File: src/rtl/uart_pkg.sv
// rtl/uart_pkg.sv - shared UART types, line constants and parity helper
package uart_pkg;

    typedef enum logic [2:0] {
        IDLE,
        START,
        DATA,
        PARITY,
        STOP
    } tx_state_t;

    localparam logic START_BIT  = 1'b0;
    localparam logic STOP_BIT   = 1'b1;
    localparam logic IDLE_LINE  = 1'b1;
    localparam int   PRESCALE_W = 6;

    // Parity over a zero-extended word; odd=1 selects odd parity.
    // Zero-extension does not change the XOR, so any width up to 64 fits.
    function automatic logic calc_parity(input logic [63:0] data, input logic odd);
        return (^data) ^ odd;
    endfunction

endpackage

File: src/rtl/uart_tx_serializer.sv
// rtl/uart_tx_serializer.sv - LSB-first shift register with bit counter for the UART TX path
module uart_tx_serializer #(
    parameter int width = 8
) (
    input  logic             CLK,
    input  logic             RST,
    input  logic             load,
    input  logic             shift,
    input  logic [width-1:0] data_in,
    output logic             data_bit,
    output logic             done
);

    localparam int CNT_W = $clog2(width + 1);

    logic [width-1:0] shift_reg;
    logic [CNT_W-1:0] bit_cnt;

    // Load a fresh word, or hand out bit 0 and shift right, counting bits emitted.
    always_ff @(posedge CLK) begin
        if (RST) begin
            shift_reg <= '0;
            bit_cnt   <= '0;
        end else if (load) begin
            shift_reg <= data_in;
            bit_cnt   <= '0;
        end else if (shift) begin
            shift_reg <= shift_reg >> 1;
            bit_cnt   <= bit_cnt + CNT_W'(1);
        end
    end

    assign data_bit = shift_reg[0];
    // bit_cnt counts bits already placed on the line; width means the last one is out.
    assign done     = (bit_cnt == CNT_W'(width));

endmodule

File: src/rtl/uart_tx_framer.sv
// rtl/uart_tx_framer.sv - UART transmit framer; UART_TX_STOP2_EN selects two stop bits
module uart_tx_framer
    import uart_pkg::*;
#(
    parameter int width = 8
) (
    input  logic                  CLK,
    input  logic                  RST,
    input  logic [width-1:0]      P_DATA,
    input  logic                  DATA_VALID,
    input  logic                  PAR_EN,
    input  logic                  PAR_TYP,
    input  logic [PRESCALE_W-1:0] PRESCALE,
    output logic                  TX_OUT,
    output logic                  BUSY
);

    tx_state_t             state;
    logic [PRESCALE_W-1:0] prescale_lat;
    logic [PRESCALE_W-1:0] prescale_cnt;
    logic                  par_en_lat;
    logic                  par_bit_lat;
`ifdef UART_TX_STOP2_EN
    logic                  stop_second;
`endif

    logic wrap;
    logic accept;
    logic ser_shift;
    logic ser_bit;
    logic ser_done;

    // End of the current bit time; meaningless in IDLE, where it is never used.
    assign wrap      = (prescale_cnt == prescale_lat - PRESCALE_W'(1));
    assign accept    = (state == IDLE) && DATA_VALID;
    // The first shift hands bit 0 to the line as START ends; no shift after the last data bit.
    assign ser_shift = wrap && ((state == START) || ((state == DATA) && !ser_done));

    uart_tx_serializer #(
        .width (width)
    ) u_serializer (
        .CLK      (CLK),
        .RST      (RST),
        .load     (accept),
        .shift    (ser_shift),
        .data_in  (P_DATA),
        .data_bit (ser_bit),
        .done     (ser_done)
    );

    // Frame FSM with prescale counter and registered line/busy outputs.
    always_ff @(posedge CLK) begin
        if (RST) begin
            state        <= IDLE;
            TX_OUT       <= IDLE_LINE;
            BUSY         <= 1'b0;
            prescale_cnt <= '0;
            prescale_lat <= '0;
            par_en_lat   <= 1'b0;
            par_bit_lat  <= 1'b0;
`ifdef UART_TX_STOP2_EN
            stop_second  <= 1'b0;
`endif
        end else begin
            if (state == IDLE || wrap) begin
                prescale_cnt <= '0;
            end else begin
                prescale_cnt <= prescale_cnt + PRESCALE_W'(1);
            end

            case (state)
                IDLE: begin
                    if (DATA_VALID) begin
                        prescale_lat <= (PRESCALE == '0) ? PRESCALE_W'(1) : PRESCALE;
                        par_en_lat   <= PAR_EN;
                        par_bit_lat  <= calc_parity(64'(P_DATA), PAR_TYP);
                        state        <= START;
                        TX_OUT       <= START_BIT;
                        BUSY         <= 1'b1;
                    end
                end
                START: begin
                    if (wrap) begin
                        state  <= DATA;
                        TX_OUT <= ser_bit;
                    end
                end
                DATA: begin
                    if (wrap) begin
                        if (!ser_done) begin
                            TX_OUT <= ser_bit;
                        end else if (par_en_lat) begin
                            state  <= PARITY;
                            TX_OUT <= par_bit_lat;
                        end else begin
                            state  <= STOP;
                            TX_OUT <= STOP_BIT;
                        end
                    end
                end
                PARITY: begin
                    if (wrap) begin
                        state  <= STOP;
                        TX_OUT <= STOP_BIT;
                    end
                end
                STOP: begin
                    if (wrap) begin
`ifdef UART_TX_STOP2_EN
                        if (!stop_second) begin
                            stop_second <= 1'b1;
                        end else begin
                            stop_second <= 1'b0;
                            state       <= IDLE;
                            BUSY        <= 1'b0;
                        end
`else
                        state <= IDLE;
                        BUSY  <= 1'b0;
`endif
                    end
                end
                default: begin
                    state  <= IDLE;
                    TX_OUT <= IDLE_LINE;
                    BUSY   <= 1'b0;
                end
            endcase
        end
    end

endmodule

File: config.mk
export PLATFORM = ihp-sg13g2
export DESIGN_NAME = uart_tx_framer
export DESIGN_NICKNAME = d
export VERILOG_FILES = /design/src/rtl/uart_pkg.sv /design/src/rtl/uart_tx_serializer.sv /design/src/rtl/uart_tx_framer.sv
export SDC_FILE = /design/constraint.sdc
export NUM_CORES = 1
export LEC_CHECK = 0
export ABC_AREA = 1
export BUFFER_PORTS_ARGS = -buffer_cell sg13g2_buf_1
export CORE_MARGIN = 18
export CORE_UTILIZATION = 59
export CTS_CLUSTER_SIZE = 8
export DETAILED_ROUTE_END_ITERATION = 10
export HOLD_SLACK_MARGIN = 0.03
export PLACE_DENSITY = 0.82
export SETUP_SLACK_MARGIN = 0.5
export SYNTH_ARGS = -nofsm -noshare
export SYNTH_HDL_FRONTEND = slang
export SYNTH_SLANG_ARGS = --single-unit
File: constraint.sdc
create_clock -name CLK -period 1.4 [get_ports CLK]
set_clock_uncertainty 0.05 [all_clocks]
set_input_delay 0.07 -clock CLK [delete_from_list [all_inputs] [get_ports CLK]]
set_output_delay 0.07 -clock CLK [all_outputs]
set_load 0.02 [all_outputs]
==> results of run 1 <==
## cells by family after synthesis
logic type,count (synthesis),synth area share
AOI/OAI and AO/OA,36,0.0988
xor gates and xnor gates,16,0.0687
and+or+nand+nor,133,0.330
other,1,0.00215
buffers and inverters,28,0.0505
DFF,31,0.450
## repair_timing
action | CTS | global route
endpoints found under the hold margin | 5 | 0
setup endpoints to repair | 31 | 31
hold buffers | 5 | 0
resized for setup | 30 | 29
setup buffers | 26 | 10
pin swaps | 22 | 21
## routing by layer
metal   vias up  share of wire  wire length (um)
Metal5        -         0.0012                 9
Metal4        2           0.11               777
Metal3      129           0.40              2950
Metal2      874           0.49              3650
Metal1     1004              -                 -
## how the worst max path moves through the flow
stage,startpoint,endpoint,depth (start not counted)
detailed placement,prescale_lat[1]$_SDFFE_PP0P_,u_serializer.shift_reg[6]$_SDFFE_PP0P_,11
CTS,prescale_lat[0]$_SDFFE_PP0P_,u_serializer.shift_reg[7]$_SDFFE_PP0P_,10
floorplan,prescale_lat[1]$_SDFFE_PP0P_,u_serializer.shift_reg[0]$_SDFFE_PP0P_,11
finish,prescale_lat[1]$_SDFFE_PP0P_,prescale_cnt[3]$_SDFF_PP0_,12
global route,prescale_lat[1]$_SDFFE_PP0P_,u_serializer.shift_reg[5]$_SDFFE_PP0P_,12
global placement,prescale_lat[1]$_SDFFE_PP0P_,u_serializer.shift_reg[2]$_SDFFE_PP0P_,11
## stage by stage
| stage | TNS (ps) | instance area (um2) | setup slack (ps) |
|---|---|---|---|
| finish | -352 | 4600 | -42.5 |
| floorplan | 0 | 3610 | 226 |
| detailed placement | 0 | 3780 | 28.2 |
| global placement | 0 | 3780 | 94.9 |
| global route | -2260 | 4600 | -142 |
| CTS | 0 | 4360 | 110 |
## worst min-delay path: cells and delay by family
| family | cells | cell delay (ps) |
|---|---|---|
| AO/OA/AOI/OAI | 2 | 140 |
| buffers and inverters | 1 | 70 |
## power groups by stage
stage          Combinational (W)  Sequential, W  Clock [W]
6_report                 0.00155        0.00160   0.000515
4_1_cts                  0.00118        0.00158   0.000518
3_5_place_dp            0.000940        0.00159          0
5_1_grt                  0.00168        0.00161   0.000573
2_1_floorplan           0.000758        0.00158          0
3_3_place_gp            0.000929        0.00159          0
## cell usage after synthesis, types with 2 or more instances
cell      instances  area [um2]
o21ai_1           9        81.6
nor2_2            5        54.4
dfrbpq_1         31        1520
a21oi_1          25         227
nor2b_2           2        25.4
xor2_1            4        58.1
xnor2_1          12         174
nor2b_1          17         154
nand2b_1          2        18.1
nor2_1           32         232
nor3_1           16         145
nand3_1          12         109
inv_1            23         125
nand2_1          37         269
buf_1             2        14.5
nand2_2           6        65.3
## layout make-up
cell class	count	area (um2)	share of cell area
Clock buffer	15	174	0.0379
Tie cell	31	225	0.0489
Multi-Input combinational cell	185	1830	0.397
Sequential cell	31	1530	0.332
Clock inverter	1	5.44	0.00118
Timing Repair Buffer	71	693	0.151
Inverter	24	149	0.0323
==> flow_summary.toml, run 1 <==
[run_status]
status = "complete, but fails checks"
violations_in_the_final_reports = "negative setup slack"

[logic_synthesis]
synth.lib_cells_used.distinct = 26
synthesized_netlist_cell_count = 245
synth.yosys.warnings = 1
post_synth.cell_area_avg_um2 = 13.8
synth-main-ff-cell = "dfrbpq_1"
synth.yosys.seq_area_share = 0.450
syn-cell-area_um2 = 3380
yosys_register_bits = 31

[critical_path]
r2r_slack_ps = -40
cp_cell_sequence = "nor2_2 > nand3_1 > buf_4 > nor2_2 > nor2_2 > nor2b_1 > nor2_2 > nand2_2 > buf_1 > nand3b_1 > buf_8 > nor3_2"
critPathBufInv = 3
max_stage_delay_ps = 200
slowest_stage = "dfrbpq_2"
rr_startpoint = "prescale_lat[1]$_SDFFE_PP0P_"
cp-end-kind = "register"
cp_common_cell = "nor2_2"
worstRegToRegCells = 12
crit_type = "register to register"
required_ps = 1440
worst-endpoint-arrival_ps = 1480
kind_of_cell_adding_the_most_delay_to_the_critical_path = "simple AND/OR/NAND/NOR gates"
crit_path_launch_type = "register"
rr_endpoint = "prescale_cnt[3]$_SDFF_PP0_"
worst-path-max-fanout = 6

[floorplanning]
core.rowCount = 19
floorplan.die.width_um = 112
num_io_pins = 21
chipHeight_um = 112
tapcell.inserted = 0
die_area_um2 = 12500
floorplan.initialDensity = 0.624
floorplan.core_area_um2 = 5410

[global_route]
maximum_number_of_pins_on_one_net_before_global_route_repair = 9
groute.usage.overall = 0.0745
first_global_vias = 1803
antenna_found_initial = 0
grt_overflow = 0
groute.layer.metal4.usage = 0.00155
grt_first_pass_wirelength_mm = 10.4
global_route.peak_usage_layer = "Metal2"
metal2_track_usage_gr = 0.203
global_route.usage.metal3 = 0.106

[sta]
final_hold_viol_count = 0
setup_ws_ps = -42.5
final_setup_fails = 16
drv_fanout = 0
tightest_slew_ps = 198
final_slew_violations = 0
max_freq_mhz = 693
worst_hold_slack_ps = 44.6
final_critical_path_share_of_the_clock_period = 1.03
rsz0062_at_grt = "yes"
min_period_ps = 1440
relSlewSlack = 0.921

[routing]
detail_route.first_pass.iterations = 4
route.final.wire_length_mm = 7.39
detail_route.vias_per_cell = 5.61
vias = 2009
dr.first_iter.drc_count = 151
post_drt_wl_per_cell_um = 20.6
drtAntennaViolNets = 0
drc_violations_left = 0

[clock_network]
clock_pin_slew_on_the_worst_setup_and_hold_paths_ps = 40
clock_latency_ps = 220
tritoncts = "done"
clock_sink_count = 31
maximum_clock_insertion_buffer_count = 2
cts_buffers = 9
root_buffer_cell = "buf_4"
htree_levels = 3

[worst_hold_path]
hp-class = "input port to register"
hold_path_startpoint = "PRESCALE[4]"
hold-path-endpoint = "prescale_lat[4]$_SDFFE_PP0P_"
min_delay_path_depth = 3

[final_layout]
final_util = 0.850
antenna_cells_inserted = 0
area_growth_syn_to_layout_pct = 36.2
largest_register_ffs = 8
layout.filler_cells = 198
layout.cells.most_common = "buf_1"
layout.nets = 372
layout.cells.non_filler = 358
drive_gt1_frac = 0.209
layout_common_cells = "buf_1, tiehi, nand2_1"

[power_and_ir_drop]
power-per-cell-area_nw_per_um2 = 795
part_of_the_total_power_dissipated_in_combinational_logic = 0.423
internal_power_w = 0.00250
static-leakage-power_nw = 84.3
irDropWorstVdd_uv = 10900
finalPower_w = 0.00366
power.switching_w = 0.00116
pwr-share-clk = 0.141
p_seq_frac = 0.436
power.switching_fraction = 0.318

[placement]
portBuffers = 20
post-dp-hpwl_mm = 4.21
routabilityCongestion = 0.489
numPlacedInstances = 301

[run]
maxCapViolCount = 0
No activity file was read; power rests on OpenSTA's default activity.
==> run 2, diff against run 1 <==
- CORE_UTILIZATION: 59 -> 35
- PLACE_DENSITY: 0.82 -> default
- clock period: 1.4 -> 1.2 ns (I/O delays scaled with it)
==> flow_summary.toml, run 2 (synthesized netlist as in run 1, its figures left out) <==
[sta]
rsz0062_at_grt = "yes"
final_setup_fails = 23
final_slew_violations = 0
tightest_slew_ps = 228
relSlewSlack = 0.909
drv_fanout = 0
max_freq_mhz = 755
min_period_ps = 1320
final_critical_path_share_of_the_clock_period = 1.10
setup_ws_ps = -124
final_hold_viol_count = 0

[clock_network]
cts_buffers = 9
root_buffer_cell = "buf_4"
clock_sink_count = 31
maximum_clock_insertion_buffer_count = 2
clock_latency_ps = 220
tritoncts = "done"
htree_levels = 3
clock_pin_slew_on_the_worst_setup_and_hold_paths_ps = 40

[routing]
dr.first_iter.drc_count = 77
post_drt_wl_per_cell_um = 17.9
drtAntennaViolNets = 0
detail_route.vias_per_cell = 5.02
route.final.wire_length_mm = 6.57
drc_violations_left = 0
vias = 1841
detail_route.first_pass.iterations = 4

[final_layout]
largest_register_ffs = 8
ff_latch_area_um2 = 1530
drive_gt1_frac = 0.185
layout.cells.non_filler = 367
layout_common_cells = "buf_1, nand2_1, tiehi"
layout.cells.most_common = "buf_1"
area_growth_syn_to_layout_pct = 37.7
antenna_cells_inserted = 0
multi_input_comb_area_um2 = 1820
layout.filler_cells = 567
layout.nets = 381
final_util = 0.503

[critical_path]
worstRegToRegCells = 13
required_ps = 1240
worst-endpoint-arrival_ps = 1370
worst-path-max-fanout = 3
cp-end-kind = "register"
crit_type = "register to register"
crit_path_launch_type = "register"
r2r_slack_ps = -120

[floorplanning]
chipHeight_um = 134
tapcell.inserted = 0
core.rowCount = 25
floorplan.die.width_um = 134
die_area_um2 = 18000
num_io_pins = 21
floorplan.initialDensity = 0.365
floorplan.core_area_um2 = 9250

[global_route]
antenna_found_initial = 0
groute.usage.overall = 0.0521
maximum_number_of_pins_on_one_net_before_global_route_repair = 9
grt_overflow = 0
grt_first_pass_wirelength_mm = 10.2
first_global_vias = 1849

[worst_hold_path]
min_delay_path_depth = 2
hp-class = "input port to register"

[placement]
numPlacedInstances = 327
portBuffers = 20
routabilityCongestion = 0.485
post-dp-hpwl_mm = 4.63

[power_and_ir_drop]
irDropWorstVdd_uv = 10500
finalPower_w = 0.00407
power-per-cell-area_nw_per_um2 = 875
static-leakage-power_nw = 309

[run_status]
status = "complete, but fails checks"
violations_in_the_final_reports = "negative setup slack"

[run]
maxCapViolCount = 0
run 2: cell types whose count changed in the layout (fill, tap and decap cells not counted), sizes merged:
cell / delta
buf: +6
dlygate4sd3: +3
run 2: worst max-delay path, stage by stage, from the launching register on:
cell and delay (ps):
dfrbpq_2 200, nor2_2 90, nand3_1 160, buf_1 100, buf_1 70, nand3_1 40
nand2_1 70, nand2_2 40, nor2_2 40, nor2b_2 60, buf_1 80, buf_1 80
o21ai_1 60, a21oi_1 70
run 2: metrics by stage:
step | hold slack, ps | TNS [ps] | instance area, um2 | worst slack (ps)
2_1_floorplan | 68.7 | 0 | 3610 | 26.2
3_3_place_gp | 231 | -842 | 4010 | -70.2
3_5_place_dp | 232 | -1430 | 4010 | -105
4_1_cts | 30.8 | -1270 | 4450 | -83.6
5_1_grt | 45.4 | -4890 | 4650 | -241
6_report | 50.4 | -2110 | 4650 | -124
run 2: area by class of cell:
cell class | count | share of cell area
tie | 31 | 0.0484
inverter | 24 | 0.0300
timing repair buffer | 80 | 0.165
clock buffer | 15 | 0.0374
clock inverter | 1 | 0.00117
sequential | 31 | 0.328
multi-input combinational | 185 | 0.390
run 2: path summary, 6_finish.rpt:
path	start	endpoint
worst min-delay path	RST	prescale_lat[0]$_SDFFE_PP0P_
worst min register to register	u_serializer.bit_cnt[2]$_SDFFE_PP0P_	u_serializer.bit_cnt[2]$_SDFFE_PP0P_
worst max-delay path	prescale_lat[0]$_SDFFE_PP0P_	BUSY$_SDFFE_PP0P_
worst max register to register	prescale_lat[0]$_SDFFE_PP0P_	BUSY$_SDFFE_PP0P_
run 2: what timing repair did:
item                                   CTS  global route
pin swaps                                5            14
hold buffers                             8             0
endpoints found under the hold margin    8             0
setup endpoints to repair               31            32
setup buffers                            5            11
resized for setup                       19            25
run 2: metal layers:
layer,vias to the layer above,track usage,wire length (um)
Metal5,-,0,0
Metal2,787,0.132,3570
Metal1,1023,-,-
Metal3,31,0.0820,2830
Metal4,0,0,169
run 2: where the power goes:
group	internal, W	switching (W)
Combinational	0.000783	0.000848
Sequential	0.00173	0.000119
Clock	0.000332	0.000258
